`src/rtl/watch_pkg.sv`:
```
// Shared definitions for the watch front-end: FSM states, field widths/limits
// and the sel encodings used to drive the display blink.
package watch_pkg;

  typedef enum logic [2:0] {
    ST_RUN,
    ST_SET_H,
    ST_SET_M,
    ST_SET_S,
    ST_LOAD
  } state_t;

  localparam int unsigned HOUR_W = 5;
  localparam int unsigned MIN_W  = 6;
  localparam int unsigned SEC_W  = 6;

  localparam logic [HOUR_W-1:0] HOUR_MAX = 5'd23;
  localparam logic [MIN_W-1:0]  MIN_MAX  = 6'd59;
  localparam logic [SEC_W-1:0]  SEC_MAX  = 6'd59;

  localparam logic [1:0] SEL_NONE = 2'd0;
  localparam logic [1:0] SEL_HOUR = 2'd1;
  localparam logic [1:0] SEL_MIN  = 2'd2;
  localparam logic [1:0] SEL_SEC  = 2'd3;

  // Increment with wrap; anything at or above max (including garbage) goes to 0.
  function automatic logic [5:0] wrap_inc(input logic [5:0] v, input logic [5:0] max);
    return (v >= max) ? 6'd0 : v + 6'd1;
  endfunction

endpackage

```
`src/rtl/btn_edge.sv`:
```
// Rising-edge detector for a synchronized button; history resets high so a
// button held through reset does not register as a press.
module btn_edge (
  input  logic clk,
  input  logic rst,
  input  logic btn,
  output logic press_c
);

  logic btn_q;

  always_ff @(posedge clk) begin
    if (rst) btn_q <= 1'b1;
    else     btn_q <= btn;
  end

  assign press_c = btn & ~btn_q;

endmodule

```
`src/rtl/watch_setter.sv`:
```
// Watch front-end: one-second prescaler in run mode, two-button time editor
// with a single-cycle load strobe back into the watch.
module watch_setter
  import watch_pkg::*;
#(
  parameter int unsigned DIV = 50_000_000
) (
  input  logic       clk,
  input  logic       rst,
  input  logic       btn_mode,
  input  logic       btn_inc,
  input  logic [4:0] hour_cur,
  input  logic [5:0] min_cur,
  input  logic [5:0] sec_cur,
  output logic       ci,
  output logic       ld,
  output logic [4:0] hour_in,
  output logic [5:0] min_in,
  output logic [5:0] sec_in,
  output logic [1:0] sel,
  output logic       editing
);

  localparam int unsigned CNT_W = (DIV > 1) ? $clog2(DIV) : 1;
  localparam logic [CNT_W-1:0] CNT_LAST = CNT_W'(DIV - 1);

  state_t            state_q, state_d;
  logic [CNT_W-1:0]  cnt_q, cnt_d;
  logic [HOUR_W-1:0] hour_d;
  logic [MIN_W-1:0]  min_d;
  logic [SEC_W-1:0]  sec_d;
  logic              ci_d, ld_d, editing_d;
  logic [1:0]        sel_d;
  logic              mode_press, inc_press;

  btn_edge u_mode_edge (.clk(clk), .rst(rst), .btn(btn_mode), .press_c(mode_press));
  btn_edge u_inc_edge  (.clk(clk), .rst(rst), .btn(btn_inc),  .press_c(inc_press));

  // Next state, prescaler and edit registers; mode always beats inc.
  always_comb begin
    state_d = state_q;
    cnt_d   = '0;
    hour_d  = hour_in;
    min_d   = min_in;
    sec_d   = sec_in;
    unique case (state_q)
      ST_RUN: begin
        if (mode_press) begin
          state_d = ST_SET_H;
          hour_d  = hour_cur;
          min_d   = min_cur;
          sec_d   = sec_cur;
        end else begin
          cnt_d = (cnt_q == CNT_LAST) ? '0 : cnt_q + CNT_W'(1);
        end
      end
      ST_SET_H: begin
        if (mode_press)     state_d = ST_SET_M;
        else if (inc_press) hour_d  = HOUR_W'(wrap_inc(6'(hour_in), 6'(HOUR_MAX)));
      end
      ST_SET_M: begin
        if (mode_press)     state_d = ST_SET_S;
        else if (inc_press) min_d   = MIN_W'(wrap_inc(min_in, MIN_MAX));
      end
      ST_SET_S: begin
        if (mode_press)     state_d = ST_LOAD;
        else if (inc_press) sec_d   = SEC_W'(wrap_inc(sec_in, SEC_MAX));
      end
      ST_LOAD: state_d = ST_RUN;
      default: state_d = ST_RUN;
    endcase

    ci_d      = (state_d == ST_RUN) && (cnt_d == CNT_LAST);
    ld_d      = (state_d == ST_LOAD);
    editing_d = (state_d != ST_RUN);
    unique case (state_d)
      ST_SET_H: sel_d = SEL_HOUR;
      ST_SET_M: sel_d = SEL_MIN;
      ST_SET_S: sel_d = SEL_SEC;
      default:  sel_d = SEL_NONE;
    endcase
  end

  always_ff @(posedge clk) begin
    if (rst) begin
      state_q <= ST_RUN;
      cnt_q   <= '0;
      ci      <= 1'b0;
      ld      <= 1'b0;
      sel     <= SEL_NONE;
      editing <= 1'b0;
      hour_in <= '0;
      min_in  <= '0;
      sec_in  <= '0;
    end else begin
      state_q <= state_d;
      cnt_q   <= cnt_d;
      ci      <= ci_d;
      ld      <= ld_d;
      sel     <= sel_d;
      editing <= editing_d;
      hour_in <= hour_d;
      min_in  <= min_d;
      sec_in  <= sec_d;
    end
  end

endmodule
```
`config.mk`:
```
export PLATFORM = asap7
export DESIGN_NAME = watch_setter
export DESIGN_NICKNAME = d
export VERILOG_FILES = /design/src/rtl/watch_pkg.sv /design/src/rtl/btn_edge.sv /design/src/rtl/watch_setter.sv
export SDC_FILE = /design/constraint.sdc
export NUM_CORES = 1
export LEC_CHECK = 0
export BUFFER_PORTS_ARGS = -buffer_cell BUFx2_ASAP7_75t_R
export CAP_MARGIN = 5
export CORE_AREA = 1 1 10 10.2
export CORNER = WC
export DETAILED_ROUTE_END_ITERATION = 7
export DIE_AREA = 0 0 11 11.2
export GPL_TIMING_DRIVEN = 0
export HOLD_SLACK_MARGIN = 15.0
export PLACE_DENSITY = 0.8
export SETUP_SLACK_MARGIN = 10.0
export SYNTH_ARGS = -nofsm -noshare
export SYNTH_HDL_FRONTEND = slang
export SYNTH_SLANG_ARGS = --single-unit
```
`constraint.sdc`:
```
# times in ps, capacitances in fF
create_clock -name clk -period 490 [get_ports clk]
set_input_delay 73.5 -clock clk [delete_from_list [all_inputs] [get_ports clk]]
set_output_delay 73.5 -clock clk [all_outputs]
set_load 5 [all_outputs]
```
# == Word level (Yosys, flattened, before mapping) ==
# Cells that the tools add are included.
# classes
n_addsub,4
magnitude_cmp,3
eq_ne,16
muxes,24
bitwise_logic,4
n_reduce_logical,10
# ops
cell,n
2-to-1 mux 26 bit,3
== test 26 bit (second input constant),2
2-to-1 mux 6 bit,8
adder 26 x 1 -> 26 bit (second input constant),1
case mux 6 bit (2 select lines),2
2-to-1 mux 5 bit,4
!= test 2 bit (second input constant),7
adder 6 x 1 -> 6 bit (second input constant),2
== test 3 x 2 -> 1 bit (second input constant),4
greater-or-equal comparator 6 bit (second input constant),2
2-to-1 mux 3 bit,4
case mux 3 bit (4 select lines),1
AND reduction 4 bit,3
case mux 5 bit (2 select lines),1
== test 3 x 1 -> 1 bit (second input constant),2
zero test 3 bit,2
case mux 2 bit (3 select lines),1
nonzero test 2 bit,3
adder 5 x 1 -> 5 bit (second input constant),1
greater-or-equal comparator 5 bit (second input constant),1
== test 3 bit (second input constant),1
nonzero test 3 bit,1
bitwise AND 1 bit,2
NOT 1 bit,2
logical AND 1 bit,1
# totals
regBits,53
input_bits,21
output_inout_bits,22
elab_cells,72

# == Depth between registers and ports, before layout ==
# Gate-level depths: netlist (run 1).
# depth
ltp_word,6
depth_mapped,8

# == Hierarchy ==
# A second synthesis (run 1) with hierarchy kept.
# unflattened
cells_unflattened,329
area_unflattened_um2,40.897
# by_module_without_submodules
mod,instances,cells_each,area_each_um2
watch_setter,1,323,39.789
btn_edge,2,3,0.554

# == Least setup slack after synthesis (run 1) ==
# Ideal clock, no wire load.
# synth_timing
path_kind,reg2reg
startpoint,register cnt_q[0]
endpoint,register ci
setup_ps,30.0
arrival_time_ps,537.9
required_ps,460.0
slack_ps,-77.9
stages_incl_launch_ff,9
path_buffers,2
period_less_slack_ps,567.9
path_cell_list,DFFHQNx1 OR5x1 BUFx6f OR5x1 BUFx6f OR3x1 XOR2x2 AND5x1 AND5x2
# synth_via
elab_chain_len,6
# synth_lines
item,line_no,rtl
from (decl),watch_setter.sv:28,"logic [CNT_W-1:0] cnt_q, cnt_d;"
from (signal assigned),watch_setter.sv:97,cnt_q <= cnt_d;
adder 26 x 1 -> 26 bit / == test 26 bit (equally long branches),watch_setter.sv:54,cnt_d = (cnt_q == CNT_LAST) ? '0 : cnt_q + CNT_W'(1);
2-to-1 mux 26 bit (*),watch_setter.sv:54,
2-to-1 mux 26 bit (*),watch_setter.sv:48,if (mode_press) begin
2-to-1 mux 26 bit (*),watch_setter.sv:46,unique case (state_q)
== test 26 bit (*),watch_setter.sv:73,ci_d = (state_d == ST_RUN) && (cnt_d == CNT_LAST);
logical AND 1 bit (*),watch_setter.sv:73,
to (signal assigned),watch_setter.sv:98,ci <= ci_d;
to (decl),watch_setter.sv:15,"output logic ci,"
# Mark *: on every way between the ends. The rest lies on a longest branch, timed or not.
# A chain may end at the register's enable or synchronous reset.

# == Worst setup path in the final report (run 1) ==
# Same ends and word-level chain as after synthesis.

==> metrics.md, run 1 <==
| Metric | Value |
|---|---|
| Outcome | finished, violations left |
| Failing checks | negative setup slack |
| Synth warn | 1 |
| Root Buffer Master | BUFx2 |
| Top cells by count, synth | DFFHQNx1 (52), INVx1 (37), OR3x1 (27), AND3x1 (21), NAND2x1 (21) |
| VDD IR max | between 1.5 and 2 mV |
| Largest net degree at the start of global routing | 18 |
| Worst Max-Slew Pin Slew | ~120 ps |
| Area share of the largest cell type after synthesis | 0.375 |
| Most numerous cell in the Yosys netlist | DFFHQNx1 |
| Clk Latency, worst-skew pair | 91 ps |
| Final Util | 0.612 |
| Mapped Area | 40.4 um^2 |
| DP HPWL | about 540 um |
| CTS tree | done |
| Sw frac | 0.246 |
| Max Clock Freq | 1.84 GHz |
| CTS max path bufs | 2 |
| Sequential area share after synthesis | 0.375 |
| Pwr per Cell Area | 4000 nW/um^2 |
| Core ar. | between 70 and 80 um^2 |
| Avg Cell Area, Syn | 0.127 um^2 |
| TNS Setup | -57.9 ps |
| Via density | approximately 6.8 |
| Combinational Power Share | 0.135 |
| Share of layout cells above drive strength 1 | 0.425 |
| Register share of total power | 0.532 |
| Synthesis-to-layout area growth | 21.1% |
| P_leak | 660 nW |
| Clock power frac | 0.333 |
| Slew Viols, Final | 0 |
| Total number of vias | ~3100 |
| Die area | 123 um^2 |
| Fin Clk Skew | 12.9 ps |
| FFs w/ async S/R, synth | 0 |
| Final Critical Period | 544 ps |
| Iteration-0 DRC count of the detailed router | 85 |
| Setup WS pre-CTS | -83.7 ps |
| WHS Path Cells | 3 |
| Clock-pin slew on the worst setup and hold paths | 80 ps |
| RSZ-0062 raised after global routing | yes |
| R2r worst-path depth | 8 |
| Final GP Congestion | 0.542 |
| Synth Register Bits | 52 |
| Clock sinks | 52 |
| H-tree depth | 2 |
| Die width | between 10 and 15 um |
| Setup ws final | -54.4 ps |
| Die height | between 10 and 15 um |
| Total Power | roughly 0.20 mW |
| Mapped Cells | 318 |
| Slew headroom | 0.617 |
| Fill cells | 433 |
| DR pass1 iterations | 4 |
| Ports | 43 |
| Netlist cell types | 33 |
| I/O Buffers | 42 |
| # DRC | 0 |
| Final WL | around 750 um |
| Synth area leaders | DFFHQNx1 (38%), OR3x1 (5.8%), AND3x1 (4.5%) |
| Gr usage total | 0.0762 |
| Setup violations, final | 2 |
| Wire per inst | approximately 1.6 um |
| Vias in the first global route | 2927 |
| Final hold viol count | 0 |
| Max-cap violation count | 0 |
| Final ANT Viol Nets | 0 |
| Syn Nets | 339 |
| Switching power total | about 0.048 mW |
| Final Cycle Share | 1.11 |
| Dominant cell type by area after synthesis | DFFHQNx1 |
| Ys flop type | DFFHQNx1 |
| Initial core utilization | 0.506 |
| # rows | 33 |
| First-pass GRT wire length | ~1.3 mm |
| NumNets Final | 411 |
| Ant diodes | 0 |
| CP required | 559 ps |
| Critical path launch point type | register |
| CP arrival | 613 ps |
| TritonCTS Buffers | 5 |
| Hold WC Path Type | in2reg |
| GRT overflow | 0 |
| Internal power | 0.147 mW |
| Crit Path Max Fanout | 5 |
| WHS | 24.6 ps |
| Crit path kind | reg2reg |
| CP Capture Type | register |
==> cells by family after synthesis <==
family,synth area share
buffers and inverters,0.0888
and+or+nand+nor,0.316
xor gates and xnor gates,0.0401
AOI/OAI and AO/OA,0.180
DFF,0.375
==> registers in the layout, summed over array words and instances, names as in the netlist <==
register	count
cnt_q	26
state_q	2
u_mode_edge.btn_q	1
sec_in	6
editing	1
u_inc_edge.btn_q	1
ld	1
min_in	6
hour_in	5
sel	2
ci	1
==> worst paths after layout <==
kind / start / slack, ps / to
setup / recovery: cnt_q[0] / -54 / ci
hold reg to reg: u_mode_edge.btn_q / 95 / ld
hold / removal: rst / 25 / min_in[5]
setup reg to reg: cnt_q[0] / -54 / ci
==> metrics by stage <==
stage          area (um^2)  std cells
2_1_floorplan         40.4        318
3_3_place_gp          45.4        426
3_5_place_dp          45.4        426
4_1_cts               48.4        454
5_1_grt               48.9        457
6_report              48.9        457
==> per-layer routing <==
layer / global-route usage / vias up / share of wire / wire (um)
M1: - / 1248 / - / -
M7: 0 / - / 0 / 0
M3: 0.154 / 148 / 0.48 / 364
M2: 0.171 / 1655 / 0.41 / 305
M6: 0 / 0 / 0 / 0
M4: 0.0185 / 34 / 0.068 / 51
M5: 0.0275 / 0 / 0.040 / 30
==> layout by cell type (no fill, tap or decap), drive strengths merged <==
| cell type | netlist | final |
|---|---|---|
| AND2 | 17 | 17 |
| OR4 | 5 | 5 |
| AO32 | 5 | 5 |
| INV | 37 | 37 |
| OA211 | 9 | 9 |
| AO21 | 13 | 13 |
| DFFHQN | 52 | 52 |
| NAND3 | 1 | 1 |
| XOR2 | 5 | 5 |
| AOI21 | 7 | 7 |
| BUF | 21 | 93 |
| OR3 | 27 | 27 |
| AND3 | 21 | 21 |
| OR2 | 12 | 12 |
| OR5 | 10 | 10 |
| NOR2 | 8 | 8 |
| CKINVDC | 0 | 1 |
| AND4 | 7 | 7 |
| AND5 | 4 | 4 |
| NAND2 | 21 | 21 |
| OAI21 | 13 | 13 |
| AO22 | 5 | 5 |
| OAI22 | 1 | 1 |
| AO221 | 3 | 3 |
| OA21 | 9 | 9 |
| XNOR2 | 5 | 5 |
==> critical path, stage by stage (launching register included) <==
cell and delay [ps]:
DFFHQNx1 98, OR5x1 82, BUFx6f 33, OR5x1 75
BUFx6f 33, OR3x1 48, XOR2x2 56, AND5x2 49
AND5x2 49
==> timing repair <==
item                       in CTS  in global routing
resized for setup               4                 11
setup endpoints to repair      25                 10
pin swaps                       5                  5
setup buffers                  17                  4
cloned                          0                  0
hold endpoints to repair        6                  0
hold buffers                    3                  0
==> layout make-up <==
class                      instances  area, um^2  share of cell area
tap                               66        1.92              0.0393
timing repair buffer              65        4.86              0.0993
sequential                        52        15.2               0.310
clock inverter                     1       0.321             0.00656
clock buffer                       7        1.01              0.0206
multi-input combinational        208        21.9               0.448
buffer                            21        2.08              0.0426
inverter                          37        1.63              0.0334
==> power groups by stage <==
stage	Clock, mW	Sequential, mW	Combinational, mW
4_1_cts	0.0661	0.104	0.0257
6_report	0.0652	0.104	0.0264
5_1_grt	0.0692	0.104	0.0276
3_5_place_dp	0	0.109	0.0241
3_3_place_gp	0	0.109	0.0239
2_1_floorplan	0	0.108	0.0181
No activity file was read; power rests on OpenSTA's default activity.
==> run 2: changes to the inputs <==
--- a/config.mk
+++ b/config.mk
@@ -9,11 +9,14 @@
 export CAP_MARGIN = 5
 export CORE_AREA = 1 1 10 10.2
 export CORNER = WC
+export CTS_CLUSTER_SIZE = 25
 export DETAILED_ROUTE_END_ITERATION = 7
 export DIE_AREA = 0 0 11 11.2
+export GPL_ROUTABILITY_DRIVEN = 0
 export GPL_TIMING_DRIVEN = 0
 export HOLD_SLACK_MARGIN = 15.0
 export PLACE_DENSITY = 0.8
+export RECOVER_POWER = 25
 export SETUP_SLACK_MARGIN = 10.0
 export SYNTH_ARGS = -nofsm -noshare
 export SYNTH_HDL_FRONTEND = slang
==> metrics.md, run 2 (synthesized netlist as in run 1, its figures left out) <==
| Metric | Value |
|---|---|
| TritonCTS Buffers | 5 (unchanged) |
| Final ANT Viol Nets | 0 (unchanged) |
| H-tree depth | 2 (unchanged) |
| Via density | 6.73 (-0.29%) |
| I/O Buffers | 42 (unchanged) |
| CP Capture Type | register |
| Gr usage total | 0.0762 (unchanged) |
| GRT M3 Usage | 0.154 (unchanged) |
| Vias in the first global route | 2927 (unchanged) |
| VDD IR max | 1.79 mV (about the same) |
| RR Startpoint | cnt_q[0] |
| Final hold viol count | 0 (unchanged) |
| R2r worst-path depth | 8 (unchanged) |
| Clock power frac | 0.334 (about the same) |
| # DRC | 0 (unchanged) |
| Setup ws final | -54.4 ps (-0.00440 ps) |
| Slew Viols, Final | 0 (unchanged) |
| Ant diodes | 0 (unchanged) |
| Internal power | 0.147 mW (-0.11%) |
| Largest regs | cnt_q (26), min_in (6), sec_in (6) |
| # rows | 33 (unchanged) |
| CTS tree | done |
| Combinational Power Share | 0.134 (about the same) |
| Largest register FFs | 26 (unchanged) |
| Synthesis-to-layout area growth | 20.8% |
| Fill cells | 437 (+0.92%) |
| Final Cycle Share | 1.11 (about the same) |
| Core ar. | 79.9 um^2 (unchanged) |
| Clock-pin slew on the worst setup and hold paths | 80 ps (about the same) |
| Critical path launch point type | register |
| Most frequent cells in the layout | BUFx2 (81), DFFHQNx1 (52), INVx1 (36), OR3x1 (27), NAND2x1 (21) |
| Iteration-0 DRC count of the detailed router | 91 (+7.1%) |
| R2r endpoint | ci |
| TNS Setup | -57.9 ps (-0.00890 ps) |
| Clock sinks | 52 (unchanged) |
| M4 Use GR | 0.0185 (unchanged) |
| Outcome | finished, violations left |
| Crit path kind | reg2reg |
| Worst Max-Slew Pin Slew | 122 ps (-0.192 ps) |
| RSZ-0062 raised after global routing | yes |
| CP required | 559 ps (about the same) |
| Most common cell after layout, fill and taps aside | BUFx2 |
| Pwr per Cell Area | 4010 nW/um^2 (+0.22%) |
| P_leak | 655 nW (-0.71%) |
| Worst Hold End | min_in[5] |
| Biggest register | cnt_q |
| NumNets Final | 411 (unchanged) |
| Switching power total | 0.0481 mW (about the same) |
| Root Buffer Master | BUFx2 |
| Final Critical Period | 544 ps (+0.00440 ps) |
| Total number of vias | 3076 (-0.29%) |
| Die width | 11 um (unchanged) |
| CP arrival | 613 ps (about the same) |
| Hold WC Path Type | in2reg |
| Fin Clk Skew | 12.8 ps (-0.190 ps) |
| Crit Path Max Fanout | 5 (unchanged) |
| Max Clock Freq | 1.84 GHz (about the same) |
| WHS Path Cells | 3 (unchanged) |
| Register share of total power | 0.532 (about the same) |
| Die height | 11.2 um (unchanged) |
| DP Cell Count | 426 (unchanged) |
| R2R setup slack | -54 ps (about the same) |
| CP startpoint | cnt_q[0] |
| DR pass1 iterations | 4 (unchanged) |
| Die area | 123 um^2 (unchanged) |
| GRT overflow | 0 (unchanged) |
| CTS max path bufs | 2 (unchanged) |
| Final Util | 0.611 (-0.00183) |
| First-pass GRT wire length | 1.25 mm (unchanged) |
| Wire per inst | 1.65 um (unchanged) |
| Share of layout cells above drive strength 1 | 0.425 (unchanged) |
| Ports | 43 (unchanged) |
| DP HPWL | 542 um (unchanged) |
| Global routing's busiest layer | M2 |
| Largest net degree at the start of global routing | 18 (unchanged) |
| Setup violations, final | 2 (unchanged) |
| Worst hold start | rst |
| Fin cells | 457 (unchanged) |
| Clk Latency, worst-skew pair | 91 ps (about the same) |
| Initial core utilization | 0.506 (unchanged) |
| Sw frac | 0.246 (+0.000284) |
| Final WL | 752 um (unchanged) |
| Failing checks | negative setup slack |
| GRT M2 Usage | 0.171 (unchanged) |
| Slew headroom | 0.618 (about the same) |
| Max-cap violation count | 0 (unchanged) |
==> run 2: critical path, stage by stage (launching register included) <==
cell      delay (ps)
DFFHQNx1          98
OR5x1             82
BUFx6f            33
OR5x1             75
BUFx6f            33
OR3x1             48
XOR2x2            56
AND5x2            49
AND5x2            49
==> run 2: power groups by stage <==
stage	logic [mW]	registers (mW)	clock network, mW
after floorplan	0.0181	0.108	0
after global placement	0.0239	0.109	0
after global routing	0.0274	0.104	0.0692
after detailed placement	0.0241	0.109	0
after CTS	0.0257	0.104	0.0661
final	0.0262	0.104	0.0653
==> run 2: how the worst max path moves through the flow <==
stage               to
finish              ci
global route        ci
floorplan           ci
global placement    ci
detailed placement  ci
CTS                 ci
==> run 2: per-layer routing <==
layer / wire length (um) / vias to the layer above
M3: 363 / 152
M7: 0 / -
M1: - / 1248
M6: 0 / 0
M4: 52 / 34
M2: 305 / 1642
M5: 30 / 0
==> run 2: final cells by class <==
cell class | instances | area [um^2] | area share
well taps | 66 | 1.92 | 0.0395
clock inverters | 1 | 0.321 | 0.00658
repair buffers | 65 | 4.86 | 0.0996
clock buffers | 7 | 1.01 | 0.0206
inverters | 37 | 1.63 | 0.0335
flip-flops and latches | 52 | 15.2 | 0.311
plain buffers | 21 | 1.94 | 0.0398
multi-input cells | 208 | 21.9 | 0.450
==> run 2: metrics by stage <==
stage / worst slack, ps / power [mW] / hold slack, ps / cell area (um^2)
global route: -65.9 / 0.201 / 20.6 / 48.8
finish: -54.4 / 0.196 / 24.6 / 48.8
floorplan: -70.2 / 0.126 / 64.8 / 40.4
CTS: -55.9 / 0.196 / 22.3 / 48.4
detailed placement: -83.7 / 0.133 / 98.7 / 45.4
global placement: -87.2 / 0.132 / 96.7 / 45.4
==> run 2: what timing repair did <==
item	4_1_cts	5_1_grt
pin swaps	5	5
setup endpoints to repair	25	10
gates resized for setup	4	11
hold endpoints to repair	6	0
setup buffers	17	4
hold buffers	3	0
